<file path="src/rtl/lcd_write_scheduler.sv">
// Character-to-LCD write scheduler: turns accepted ASCII requests into data, address
// and clear transfers, tracking a 16x2 cursor and holding the bus for each LCD busy time.
module lcd_write_scheduler #(
    parameter int CMD_WAIT = 1112,
    parameter int CLR_WAIT = 45600
) (
    input  logic       clk,
    input  logic       rst,
    input  logic       init_done,
    input  logic       char_valid,
    input  logic [7:0] char_data,
    output logic       char_ready,
    output logic       enable,
    input  logic       en_done,
    output logic       rs,
    output logic [7:0] db_out,
    output logic [3:0] cursor_col,
    output logic       cursor_line,
    output logic       busy,
    output logic [3:0] state_dbg
);

    typedef enum logic [3:0] {
        IDLE, READY,
        WR_ISSUE, WR_WAIT, WR_HOLD,
        AD_ISSUE, AD_WAIT, AD_HOLD,
        CL_ISSUE, CL_WAIT, CL_HOLD
    } state_t;

    localparam int MAX_WAIT = (CLR_WAIT > CMD_WAIT) ? CLR_WAIT : CMD_WAIT;
    localparam int CNT_W    = (MAX_WAIT > 1) ? $clog2(MAX_WAIT) : 1;
    localparam logic [CNT_W-1:0] CMD_LAST = CNT_W'(CMD_WAIT - 1);
    localparam logic [CNT_W-1:0] CLR_LAST = CNT_W'(CLR_WAIT - 1);
    localparam logic [CNT_W-1:0] CNT_ONE  = CNT_W'(1);

    state_t           state_q, state_d;
    logic             enable_q, enable_d;
    logic             rs_q, rs_d;
    logic [7:0]       db_q, db_d;
    logic [3:0]       col_q, col_d;
    logic             line_q, line_d;
    logic [CNT_W-1:0] cnt_q, cnt_d;

    always_comb begin
        state_d = state_q;
        rs_d    = rs_q;
        db_d    = db_q;
        col_d   = col_q;
        line_d  = line_q;
        cnt_d   = '0;
        case (state_q)
            IDLE: if (init_done) state_d = READY;
            READY: begin
                if (char_valid) begin
                    if (char_data >= 8'h20 && char_data <= 8'h7E) begin
                        state_d = WR_ISSUE;
                        rs_d    = 1'b1;
                        db_d    = char_data;
                    end else if (char_data == 8'h0C) begin
                        state_d = CL_ISSUE;
                        rs_d    = 1'b0;
                        db_d    = 8'h01;
                    end else if (char_data == 8'h0D) begin
                        state_d = AD_ISSUE;
                        col_d   = 4'd0;
                        line_d  = ~line_q;
                        rs_d    = 1'b0;
                        db_d    = {1'b1, ~line_q, 6'b0};
                    end
                end
            end
            WR_ISSUE: state_d = WR_WAIT;
            AD_ISSUE: state_d = AD_WAIT;
            CL_ISSUE: state_d = CL_WAIT;
            WR_WAIT:  if (en_done) state_d = WR_HOLD;
            AD_WAIT:  if (en_done) state_d = AD_HOLD;
            CL_WAIT:  if (en_done) state_d = CL_HOLD;
            WR_HOLD: begin
                if (cnt_q == CMD_LAST) begin
                    if (col_q != 4'd15) begin
                        col_d   = col_q + 4'd1;
                        state_d = READY;
                    end else begin
                        // End of line: wrap to the other line and reposition the LCD address.
                        col_d   = 4'd0;
                        line_d  = ~line_q;
                        state_d = AD_ISSUE;
                        rs_d    = 1'b0;
                        db_d    = {1'b1, ~line_q, 6'b0};
                    end
                end else begin
                    cnt_d = cnt_q + CNT_ONE;
                end
            end
            AD_HOLD: begin
                if (cnt_q == CMD_LAST) state_d = READY;
                else cnt_d = cnt_q + CNT_ONE;
            end
            CL_HOLD: begin
                if (cnt_q == CLR_LAST) begin
                    state_d = READY;
                    col_d   = 4'd0;
                    line_d  = 1'b0;
                end else begin
                    cnt_d = cnt_q + CNT_ONE;
                end
            end
            default: state_d = IDLE;
        endcase
        enable_d = (state_d == WR_ISSUE) || (state_d == AD_ISSUE) || (state_d == CL_ISSUE);
    end

    always_ff @(posedge clk) begin
        if (!rst) begin
            state_q  <= IDLE;
            enable_q <= 1'b0;
            rs_q     <= 1'b0;
            db_q     <= 8'h00;
            col_q    <= 4'd0;
            line_q   <= 1'b0;
            cnt_q    <= '0;
        end else begin
            state_q  <= state_d;
            enable_q <= enable_d;
            rs_q     <= rs_d;
            db_q     <= db_d;
            col_q    <= col_d;
            line_q   <= line_d;
            cnt_q    <= cnt_d;
        end
    end

    assign char_ready  = (state_q == READY);
    assign busy        = (state_q != READY);
    assign enable      = enable_q;
    assign rs          = rs_q;
    assign db_out      = db_q;
    assign cursor_col  = col_q;
    assign cursor_line = line_q;
    assign state_dbg   = state_q;

endmodule

</file>
<file path="config.mk">
export PLATFORM = asap7
export DESIGN_NAME = lcd_write_scheduler
export DESIGN_NICKNAME = d
export VERILOG_FILES = /design/src/rtl/lcd_write_scheduler.sv
export SDC_FILE = /design/constraint.sdc
export NUM_CORES = 1
export LEC_CHECK = 0
export BUFFER_PORTS_ARGS = -buffer_cell BUFx2_ASAP7_75t_R
export CAP_MARGIN = 20
export CORE_MARGIN = 1
export CORE_UTILIZATION = 45
export CORNER = WC
export DETAILED_ROUTE_END_ITERATION = 12
export GPL_ROUTABILITY_DRIVEN = 0
export GPL_TIMING_DRIVEN = 0
export MAX_ROUTING_LAYER = M5
export PLACE_DENSITY = 0.71
export SYNTH_ARGS = -nofsm -noshare
export SYNTH_HDL_FRONTEND = slang
export SYNTH_SLANG_ARGS = --single-unit
export TNS_END_PERCENT = 30
</file>
<file path="constraint.sdc">
# times in ps, capacitances in fF
create_clock -name clk -period 1410 [get_ports clk]
set_clock_uncertainty 20 [all_clocks]
set_input_delay 70.5 -clock clk [delete_from_list [all_inputs] [get_ports clk]]
set_output_delay 70.5 -clock clk [all_outputs]
set_load 2 [all_outputs]
</file>
=== Word-level counts from Yosys, hierarchy flattened ===
Index checks and enable logic that the tools add are counted.

* Word-level logic and storage cells: 95
* Bits in registers: 35
* Output and inout port bits: 21
* Bits of input ports: 13

* $add $sub $neg: 2
* Equal/unequal tests: 27
* Muxes and demuxes: 46
* Order comparisons: 2
* Reduce and logical (&&, ||, !) cells: 10
* Bitwise operators: 1

{| class="wikitable"
|+ Operator list
! kind !! number
|-
| two-way mux 4 bit || 18
|-
| two-way mux 8 bit || 6
|-
| case mux 4 bit (11 select lines) || 1
|-
| two-way mux 16 bit || 2
|-
| case mux 16 bit (2 select lines) || 1
|-
| equality test 4 x 3 -> 1 bit, second input constant || 5
|-
| adder 16 x 1 -> 16 bit, second input constant || 1
|-
| equality test 16 x 11 -> 1 bit, second input constant || 1
|-
| equality test 16 bit, second input constant || 1
|-
| equality test 4 bit, second input constant || 4
|-
| equality test 8 x 4 -> 1 bit, second input constant || 2
|-
| case mux 8 bit (2 select lines) || 1
|-
| two-way mux 1 bit || 13
|-
| equality test 4 x 2 -> 1 bit, second input constant || 3
|-
| != test 2 bit, second input constant || 6
|-
| case mux 4 bit (3 select lines) || 1
|-
| greater-or-equal comparator 8 x 6 -> 1 bit, second input constant || 1
|-
| less-or-equal comparator 8 x 7 -> 1 bit, second input constant || 1
|-
| != test 4 x 1 -> 1 bit, second input constant || 2
|-
| AND reduction 8 bit || 1
|-
| AND reduction 7 bit || 1
|-
| AND reduction 5 bit || 1
|-
| adder 4 x 1 -> 4 bit, second input constant || 1
|-
| equality test 4 x 1 -> 1 bit, second input constant || 1
|-
| 12 further kinds || 13
|}

=== Depth between registers and ports, before layout ===
Gate-level depths: netlist (run 1).

* Depth after elaboration: 9
* Mapped depth: 11
* Depth with buffers taken out: 7

=== Least setup slack after synthesis (run 1) ===
No wires, ideal clock.

* Path kind: flip-flop to flip-flop
* Start: reg cnt_q[0]
* End: reg col_q[1] (netlist: cursor_col[1])
* Path buffers: 2
* Data required time: 1362.7 ps
* Setup slack: 886.2 ps
* Arrival: 476.5 ps
* Clock period less this slack: 523.8 ps
* Stages on the path, launching flop included: 9
* Library setup time: 27.3 ps
* Cells stage by stage: DFFHQNx1 -> OR4x1 -> OR5x1 -> OA21x2 -> OR4x1 -> BUFx6f -> NOR2x1 -> AO32x1 -> BUFx3

* Longest elaborated chain between the ends: 3
* Elaborated cells on any way between the ends: 5
* Those cells by class: eq/ne (4); reduce/logical (1)

{| class="wikitable"
|+ RTL lines
! element !! line !! source
|-
| from (decl) || 42 || <nowiki>logic [CNT_W-1:0] cnt_q, cnt_d;</nowiki>
|-
| from (signal assigned) || 129 || <nowiki>cnt_q <= cnt_d;</nowiki>
|-
| equality test 16 bit / equality test 16 x 11 -> 1 bit (equally long branches) || 100, 79 ||
|-
| != test 2 bit (no source line) || n/a ||
|-
| AND reduction 7 bit (no source line) * || n/a ||
|-
| to (signal assigned) || 127 || <nowiki>col_q <= col_d;</nowiki>
|-
| to (decl) || 40 || <nowiki>logic [3:0] col_q, col_d;</nowiki>
|}

Every way passes the cells marked *; elsewhere a longest branch is shown, timed or not.
A chain may end at the register's enable or synchronous reset.

=== Worst setup path after layout (run 1) ===
Ends and elaborated chain as after synthesis.

==> run_results.csv, run 1 <==
group,metric,value,unit
timing,setup_violations,0,
timing,fmax,1.78,GHz
critical_path,r2r-end,"cursor_col[1]",
clocking,postCtsSetupBuffers,0,
clocking,clk_latency,79,ps
floorplan,die_h,10.2,microns
synth,synth_compound_area_share,17.1,%
synth,ys_warn_count,1,
timing,finalHoldViolCount,0,
floorplan,die_area,104,sq um
global_route,grt_start_max_net_pins,12,
critical_path,rrSetupSlack,847,ps
synth,ys_seq_elements,35,
place,dp_hpwl,427,microns
global_route,gr-usage-all-layers,8.82,%
clocking,cts_made_buffers,5,
place,placed_cell_area,34.5,sq um
clocking,cts.sinks,35,
critical_path,cp-startpoint,"cnt_q[0]",
detailed_routing,drc_errors,0,
power_and_ir_drop,powerDensity,1590,mW/mm^2
critical_path,worstPathArrival,604,ps
global_route,grt_pass1_wl,901,microns
synth,yosys.area_share.simple,35.5,%
critical_path,reg2regPathDepth,8,
detailed_routing,detail-route-antenna-nets,0,
synth,ys_async_sr_fraction,0,%
floorplan,row_count,30,
final_layout,nNetsFinal,299,
timing,holdWs,21.7,ps
synth,syn_nets,260,
clocking,htreeDepth,2,
timing,tightestPinTransition,87.1,ps
detailed_routing,drt_iter0_drc,37,
final_layout,layout-drive-gt1-share,40.8,%
synth,synthAdderAreaFrac,0,%
detailed_routing,wl,554,microns
flow_run,max_cap_violations,0,
hold_path,holdPathStages,3,
timing,maxSlewViolCount,0,
critical_path,critPathKind,"flip-flop to flip-flop",
global_route,overflow,0,
final_layout,fin_area,35.6,sq um
clocking,cts_tree,"built",
clocking,clk_pin_slew,53,ps
clocking,cts_hold_buffers,0,
run_status,status,"complete, no violations",
synth,synth_area,30.4,sq um
final_layout,layout_common_cells,"44 x BUFx2, 36 x AND3x1, 35 x DFFHQNx1, 22 x INVx1, 19 x NAND2x1",
detailed_routing,dr.pass1.iters,4,
final_layout,fin_util,53.8,%
hold_path,min_from,"char_data[4]",
final_layout,n_fill_cell,383,
floorplan,core-area,66.0,sq um
power_and_ir_drop,p_leak,0.490,uW
synth,ys_types,37,
critical_path,cp-start-kind,"flip-flop",
timing,period_needed,563,ps
floorplan,io_pins,34,
detailed_routing,wl_m4,45,microns
detailed_routing,post_drt_wl_per_cell,1.60,microns
synth,syn_inst,247,
detailed_routing,wl_m3,248,microns
synth,synthFlopType,"DFFHQNx1",
critical_path,endpoint_kind,"flip-flop",
final_layout,insertedDiodeCount,0,
floorplan,die_w,10.2,microns
hold_path,hp-class,"input pin to flip-flop",
timing,grt_setup_unrepaired,"false",
detailed_routing,top_layer,"M5",
timing,fin_setup_tns,0,ps
critical_path,required,1451,ps
clocking,cts_resized,0,
synth,syn_avg_cell_area,0.123,sq um
critical_path,crit_fanout,8,
detailed_routing,via_count,2277,
synth,yosysSeqAreaShare,33.6,%
final_layout,final_common_cell,"BUFx2",
clocking,clock_tree.root_cell,"BUFx2",
place,io_buffer_count,32,
synth,synth_xor_area_share,2.64,%
synth,synth_comb_area_leader,"simple AND/OR/NAND/NOR gates",
clocking,clk_path_buf_depth,2,
timing,relSlewSlack,72.8,%
detailed_routing,via_per_inst,6.56,
hold_path,worstHoldEndpoint,"db_out[4]",
power_and_ir_drop,irDropWorstVdd,0.520,mV
detailed_routing,m2_length,229,microns
floorplan,start_util,46.0,%
critical_path,r2r-start,"cnt_q[0]",
timing,timing.final.crit_share,39.9,%
global_route,grt_pass1_vias,2087,
final_layout,syn2layout_area_growth,17.0,%
-- worst max-delay path: stages (launching register included) --
cell and delay [ps]:
DFFHQNx1 116, OR4x1 77, OR5x1 83, OA21x2 51, OR4x1 59, BUFx6f 36, NOR2x1 28, AO32x1 47
BUFx3 25
-- routing by layer --
layer	global-route usage, %	vias to the layer above
M1	-	932
M2	15.5	1210
M3	13.1	107
M4	2.12	28
M5	2.38	0
M6	-	0
M7	-	-
-- final cells by class --
cell class	count	area [sq um]	area share, %
Timing Repair Buffer	32	2.33	6.56
Multi-Input combinational cell	167	16.8	47.2
Sequential cell	35	10.2	28.7
Buffer	17	2.01	5.66
Tap cell	60	1.75	4.92
Clock buffer	8	1.08	3.03
Inverter	28	1.40	3.94
-- kinds of logic after synthesis --
logic type	after synthesis
xor+xnor	5
flops	35
buf+inv	45
compound gates	46
simple gates	116
-- power breakdown --
part | total [uW] | leakage, uW | switching [uW] | internal (uW)
combinational | 12.8 | 0.381 | 6.03 | 6.36
clock | 19.2 | 0.0198 | 7.92 | 11.2
sequential | 24.7 | 0.0890 | 0.258 | 24.3
-- cells in the mapped netlist (2+ instances only) --
master / number / area share [%]
INVx1: 22 / 3.2
OAI21x1: 4 / 1.5
AO221x1: 2 / 0.96
NOR2x1: 6 / 1.7
INVx2: 5 / 0.96
OR5x2: 3 / 1.3
XOR2x2: 2 / 1.1
BUFx5: 4 / 1.5
AND2x2: 9 / 2.6
AOI21x1: 2 / 0.77
OR4x1: 6 / 2.0
AND4x1: 4 / 1.3
OR2x2: 11 / 3.2
OA21x2: 11 / 3.7
OR5x1: 2 / 0.77
AND3x1: 36 / 10
AOI211x1: 2 / 1.2
BUFx3: 2 / 0.58
OR4x2: 3 / 1.2
XNOR2x2: 3 / 1.6
NAND2x1: 19 / 5.5
BUFx8: 3 / 1.7
AND4x2: 3 / 1.2
DFFHQNx1: 35 / 34
OR3x1: 11 / 3.2
OA211x2: 5 / 1.9
BUFx2: 6 / 1.4
AO32x1: 2 / 0.77
AO21x1: 15 / 4.3
OR2x4: 2 / 0.77
-- worst max-delay path by stage --
stage               cells after the start            end
floorplan                               8  cursor_col[1]
global placement                        8  cursor_col[1]
detailed placement                      8  cursor_col[1]
CTS                                     8  cursor_col[1]
global route                            8  cursor_col[1]
finish                                  8  cursor_col[1]
-- sequential cells by signal, summed over array words and instances, names as in the netlist --
register and flops:
cnt_q 16, cursor_col 4, cursor_line 1, db_out 8
enable 1, rs 1, state_dbg 4
-- stage by stage --
| stage | instances | setup slack [ps] | total power [uW] |
|---|---|---|---|
| 6_report | 347 | 847 | 56.6 |
| 5_1_grt | 347 | 829 | 58.3 |
| 4_1_cts | 347 | 847 | 56.9 |
| 3_5_place_dp | 339 | 856 | 38.5 |
| 3_3_place_gp | 339 | 854 | 38.5 |
| 2_1_floorplan | 247 | 886 | 35.8 |
(Power assumes the default switching activity.)
==> inputs of run 2 (changes only) <==
--- a/config.mk
+++ b/config.mk
@@ -14,7 +14,7 @@
 export GPL_ROUTABILITY_DRIVEN = 0
 export GPL_TIMING_DRIVEN = 0
 export MAX_ROUTING_LAYER = M5
-export PLACE_DENSITY = 0.71
+export PLACE_DENSITY = 0.73
 export SYNTH_ARGS = -nofsm -noshare
 export SYNTH_HDL_FRONTEND = slang
 export SYNTH_SLANG_ARGS = --single-unit
==> constraint.sdc (replaced) <==
# times in ps, capacitances in fF
create_clock -name clk -period 460 [get_ports clk]
set_clock_uncertainty 20 [all_clocks]
set_input_delay 23 -clock clk [delete_from_list [all_inputs] [get_ports clk]]
set_output_delay 23 -clock clk [all_outputs]
set_load 2 [all_outputs]
==> run 2 against run 1 <==
Compared with the run above: the flow now finishes with violations (negative setup slack); sequential share of layout area down 2.4 points; worst hold slack worse by 14 ps; die area unchanged; clock power up 110%; fmax up 14%; sequential cell count unchanged; critical endpoint is now cursor_col[0]; largest cell class unchanged; largest power group unchanged.
==> run_results.csv, run 2 (same netlist as run 1, synthesis figures left out) <==
group,metric,value,unit
hold_path,worstHoldEndpoint,"state_dbg[0]",
detailed_routing,wl_m3,270,microns
place,dp_hpwl,415,microns
floorplan,start_util,46.0,%
detailed_routing,top_layer,"M5",
global_route,grt_pass1_vias,2220,
timing,finalHoldViolCount,0,
critical_path,critical_path.max_stage_delay,106,ps
timing,grt_setup_unrepaired,"true",
floorplan,die_w,10.2,microns
flow_run,max_cap_violations,0,
place,dp_slack,-80.0,ps
critical_path,reg2regPathDepth,8,
final_layout,insertedDiodeCount,0,
global_route,grt_pass1_wl,942,microns
timing,setup_violations,33,
final_layout,final_common_cell,"BUFx2",
floorplan,die_area,104,sq um
global_route,overflow,0,
global_route,gr-usage-all-layers,9.20,%
detailed_routing,via_per_inst,6.28,
final_layout,top_register,"cnt_q",
timing,timing.final.crit_share,107,%
power_and_ir_drop,p_leak,0.573,uW
critical_path,r2r-end,"cursor_col[0]",
detailed_routing,via_count,2412,
timing,maxSlewViolCount,0,
timing,worst_slack,-33.7,ps
detailed_routing,drt_iter0_drc,47,
critical_path,critPathKind,"flip-flop to flip-flop",
final_layout,layout-drive-gt1-share,48.1,%
critical_path,cp-start-kind,"flip-flop",
global_route,grt_start_max_net_pins,11,
power_and_ir_drop,powerDensity,4140,mW/mm^2
detailed_routing,m2_length,237,microns
floorplan,io_pins,34,
detailed_routing,drc_errors,0,
clocking,cts.sinks,35,
detailed_routing,wl,592,microns
floorplan,core-area,66.0,sq um
run_status,status,"complete, but fails checks",
critical_path,slowest_stage,"DFFHQNx1",
critical_path,cp-startpoint,"cnt_q[1]",
clocking,clk_path_buf_depth,2,
final_layout,syn2layout_area_growth,27.4,%
clocking,cts_tree,"built",
timing,fmax,2.03,GHz
detailed_routing,detail-route-antenna-nets,0,
critical_path,crit_chain,"OR4x1, OR5x1, OA21x2, OR4x1, BUFx6f, NOR2x2, BUFx3, AO21x1",
clocking,clk_pin_slew,54,ps
critical_path,r2r-start,"cnt_q[1]",
hold_path,hp-class,"input pin to flip-flop",
clocking,htreeDepth,2,
critical_path,worstPathArrival,536,ps
clocking,cts_made_buffers,5,
critical_path,critPathMostFrequentCell,"OR4x1",
floorplan,die_h,10.2,microns
detailed_routing,post_drt_wl_per_cell,1.54,microns
detailed_routing,dr.pass1.iters,3,
power_and_ir_drop,irDropWorstVdd,1.44,mV
clocking,clock_tree.root_cell,"BUFx2",
final_layout,layout_common_cells,"69 x BUFx2, 36 x AND3x1, 35 x DFFHQNx1, 22 x INVx1, 19 x NAND2x1",
timing,tightestPinTransition,80.1,ps
floorplan,row_count,30,
final_layout,largest_reg_flops,16,
place,io_buffer_count,32,
detailed_routing,wl_m4,54,microns
hold_path,holdPathStages,4,
timing,fin_setup_tns,-382,ps
critical_path,rrSetupSlack,-34,ps
timing,relSlewSlack,75.0,%
critical_path,crit_fanout,8,
critical_path,endpoint_kind,"flip-flop",
timing,period_needed,494,ps
hold_path,min_from,"char_valid",
final_layout,nNetsFinal,336,
critical_path,required,502,ps
run_status,failed_checks,"negative setup slack",
clocking,clk_latency,78,ps
[run 2: final cells by class]
type / instances / area, sq um
Fill cell: 351 / 27.3
Multi-Input combinational cell: 167 / 17.0
Sequential cell: 35 / 10.2
Timing Repair Buffer: 73 / 5.77
Buffer: 13 / 1.88
Tap cell: 60 / 1.75
Inverter: 28 / 1.49
Clock buffer: 8 / 0.671
[run 2: critical path, delay by kind of cell, from the launching register on]
kind | cells | cell delay, ps
simple gates | 4 | 216
buf+inv | 2 | 63
flops | 1 | 106
compound gates | 2 | 73
[run 2: worst max path at each step]
stage,slack [ps],cells past startpoint,end
floorplan,-53,8,cursor_col[1]
global placement,-81,8,cursor_col[1]
detailed placement,-80,8,cursor_col[2]
CTS,-43,8,cursor_col[0]
global route,-46,8,cursor_col[0]
finish,-34,8,cursor_col[0]
[run 2: metrics by stage]
step | utilization, % | cell area, sq um | instances | power (uW) | hold slack, ps
3_3_place_gp | 52.2 | 34.5 | 339 | 117 | 63.9
2_1_floorplan | - | 30.4 | 247 | 109 | 33.2
5_1_grt | 58.7 | 38.7 | 384 | 165 | 4.18
4_1_cts | 56.1 | 37.0 | 367 | 156 | 0.759
3_5_place_dp | 52.2 | 34.5 | 339 | 117 | 65.3
6_report | 58.7 | 38.7 | 384 | 161 | 8.04
[run 2: what timing repair did]
| item | 4_1_cts | 5_1_grt |
|---|---|---|
| hold endpoints to repair | 5 | 2 |
| pin swaps | 14 | 13 |
| setup endpoints to repair | 34 | 34 |
| cloned | 1 | 1 |
| setup buffers | 14 | 15 |
| resized for setup | 16 | 16 |
| hold buffers | 8 | 2 |
[run 2: report_power, final]
group	leakage (uW)	internal [uW]	switching (uW)
Combinational	0.474	24.4	20.2
Sequential	0.0890	74.5	0.780
Clock	0.00943	16.5	23.6
[run 2: routing by layer]
| layer | global-route usage (%) | vias up |
|---|---|---|
| M4 | 2.44 | 27 |
| M2 | 16.3 | 1263 |
| M3 | 13.5 | 116 |
| M5 | 2.38 | 0 |
| M1 | - | 1006 |
| M7 | - | - |
| M6 | - | 0 |
==> inputs of run 3 (changes only) <==
--- a/config.mk
+++ b/config.mk
@@ -5,6 +5,7 @@
 export SDC_FILE = /design/constraint.sdc
 export NUM_CORES = 1
 export LEC_CHECK = 0
+export ABC_AREA = 1
 export BUFFER_PORTS_ARGS = -buffer_cell BUFx2_ASAP7_75t_R
 export CAP_MARGIN = 20
 export CORE_MARGIN = 1
@@ -14,7 +15,8 @@
 export GPL_ROUTABILITY_DRIVEN = 0
 export GPL_TIMING_DRIVEN = 0
 export MAX_ROUTING_LAYER = M5
-export PLACE_DENSITY = 0.73
+export PLACE_DENSITY = 0.72
+export SETUP_SLACK_MARGIN = 20.0
 export SYNTH_ARGS = -nofsm -noshare
 export SYNTH_HDL_FRONTEND = slang
 export SYNTH_SLANG_ARGS = --single-unit
==> run 3 against run 2 <==
Compared with the run above: routed wire length grew 17%; clock-buffer cell count down 1; the flow now finishes without violations; sequential power is 2% lower; critical path type unchanged; die area rose by 21%; highest routed layer unchanged; fmax grew 11%; design area up 24%; via count increased by 15%; critical path depth is 3 higher.
==> run_results.csv, run 3 <==
group,metric,value,unit
synth,syn_nets,328,
clocking,clk_path_buf_depth,2,
place,io_buffer_count,33,
power_and_ir_drop,p_total,163,uW
synth,synth_area_leaders,"DFFHQNx1 27%, NAND2x1 8.9%, NOR2x1 7.5%, AOI21x1 7.3%, OAI21x1 7.3%",
detailed_routing,dr.pass1.iters,3,
synth,synth_area,38.5,sq um
critical_path,cp-start-kind,"flip-flop",
critical_path,critPathKind,"flip-flop to flip-flop",
critical_path,crit_fanout,8,
floorplan,die_w,11.2,microns
place,dp_hpwl,514,microns
floorplan,start_util,47.1,%
global_route,overflow,0,
clocking,clk_latency,77,ps
final_layout,final_common_cell,"BUFx2",
synth,ys_warn_count,1,
flow_run,max_cap_violations,0,
clocking,cts.sinks,35,
synth,yosysSeqAreaShare,26.5,%
timing,grt_setup_unrepaired,"true",
clocking,htreeDepth,2,
synth,ys_types,32,
floorplan,die_area,127,sq um
timing,finalHoldViolCount,0,
detailed_routing,via_count,2780,
global_route,gr-usage-all-layers,9.09,%
place,dp_slack,-20.1,ps
critical_path,critical-path-top-delay-family,"simple AND/OR/NAND/NOR gates",
final_layout,insertedDiodeCount,0,
synth,syn_avg_cell_area,0.122,sq um
detailed_routing,drc_errors,0,
final_layout,layout_common_cells,"80 x BUFx2, 36 x NAND2x1, 35 x INVx1, 34 x DFFHQNx1, 32 x NOR2x1",
timing,relSlewSlack,53.8,%
detailed_routing,post_drt_wl_per_cell,1.46,microns
clocking,clk_pin_slew,51,ps
synth,yosysTopAreaCellShare,26.5,%
synth,ys_seq_elements,35,
floorplan,io_pins,34,
timing,setup_violations,0,
floorplan,core-area,81.8,sq um
synth,yosysMostFrequentCell,"NAND2x1",
hold_path,hp-class,"input pin to flip-flop",
detailed_routing,via_per_inst,5.86,
place,placed_cell_area,42.9,sq um
timing,timing.final.crit_share,97.0,%
final_layout,largest_reg_flops,16,
clocking,clock_tree.root_cell,"BUFx2",
critical_path,endpoint_kind,"flip-flop",
final_layout,top_register,"cnt_q",
critical_path,slowest_stage,"DFFHQNx2",
run_status,status,"complete, no violations",
power_and_ir_drop,powerDensity,3390,mW/mm^2
power_and_ir_drop,irDropWorstVdd,1.86,mV
timing,maxSlewViolCount,0,
detailed_routing,detail-route-antenna-nets,0,
synth,synthTopCellsByCount,"39 x NAND2x1, 36 x INVx1, 35 x DFFHQNx1, 33 x NOR2x1",
global_route,grt_pass1_vias,2608,
final_layout,nNetsFinal,421,
final_layout,layout-drive-gt1-share,42.9,%
clocking,cts_made_buffers,5,
detailed_routing,wl,693,microns
power_and_ir_drop,p_leak,0.666,uW
timing,worst_slack,14.0,ps
final_layout,syn2layout_area_growth,25.1,%
detailed_routing,drt_iter0_drc,37,
final_layout,fin_area,48.1,sq um
synth,synthFlopType,"DFFHQNx1",
critical_path,critical_path.max_stage_delay,129,ps
synth,ys_async_sr_fraction,0,%
global_route,grt_pass1_wl,1150,microns
timing,holdWs,3.32,ps
critical_path,worstPathArrival,479,ps
timing,period_needed,446,ps
clocking,cts_tree,"built",
synth,synth_top_cell_by_area,"DFFHQNx1",
critical_path,required,493,ps
floorplan,row_count,33,
timing,fmax,2.24,GHz
critical_path,critPathBufInv,4,
synth,syn_inst,315,
timing,tightestPinTransition,148,ps
floorplan,die_h,11.2,microns
global_route,grt_start_max_net_pins,11,
critical_path,crit_chain,"NAND2x2, INVx2, NAND2x2, NOR2x2, INVx3, AND2x4, INVx2, NOR2x2, BUFx6f, NAND3x1, AOI21x1",
## run 3: kinds of logic after synthesis
| group | after synthesis | synth area share, % |
|---|---|---|
| AND/OR/NAND/NOR | 153 | 43.0 |
| buffers and inverters | 59 | 9.89 |
| AO/OA/AOI/OAI | 63 | 18.6 |
| XOR/XNOR | 5 | 2.08 |
| flip-flops | 35 | 26.5 |
## run 3: worst paths after layout
check                           slack [ps]  depth (start not counted)         start             to
worst max-delay path                    14                         11  state_dbg[3]      db_out[4]
worst min-delay path                     3                          4           rst  cursor_col[0]
worst max register to register          14                         11  state_dbg[3]      db_out[4]
worst min register to register          72                          3     db_out[0]      db_out[0]
## run 3: worst min-delay path, cell delays in order
cell	delay (ps)
BUFx2	23
BUFx2	32
OA21x2	26
OA21x2	23
## run 3: per-layer routing
metal / track usage [%] / wire, microns / vias to the layer above
M7: - / 0 / -
M6: - / 0 / 0
M5: 1.71 / 18 / 0
M4: 1.74 / 43 / 23
M3: 14.3 / 354 / 92
M2: 15.9 / 277 / 1477
M1: - / - / 1188
## run 3: per-stage QoR
stage               std cells  utilization, %  TNS (ps)
finish                    474            58.9         0
global route              474            58.9         0
CTS                       454            56.7         0
detailed placement        414            52.4      -138
global placement          414            52.4     -92.2
floorplan                 315               -         0
## run 3: final cells by class
class / count / area (sq um)
buffer: 5 / 0.860
timing repair buffer: 84 / 6.58
inverter: 54 / 2.93
tap: 66 / 1.92
clock buffer: 7 / 0.685
fill: 432 / 33.7
sequential: 35 / 10.2
timing repair inverter: 1 / 0.0875
multi-input combinational: 222 / 24.9
## run 3: what timing repair did
action | CTS | global route
endpoints found under the setup margin | 29 | 29
cloned | 1 | 2
hold buffers | 8 | 0
pin swaps | 7 | 10
resized for setup | 3 | 4
hold endpoints to repair | 8 | 0
setup buffers | 24 | 18
## run 3: power breakdown
| part | leakage [uW] | total (uW) | switching [uW] | internal [uW] |
|---|---|---|---|---|
| combinational | 0.566 | 46.5 | 26.9 | 19.0 |
| clock | 0.0108 | 42.4 | 23.5 | 18.9 |
| sequential | 0.0894 | 74.2 | 0.648 | 73.5 |
| total | 0.666 | 163 | 51.0 | 111 |
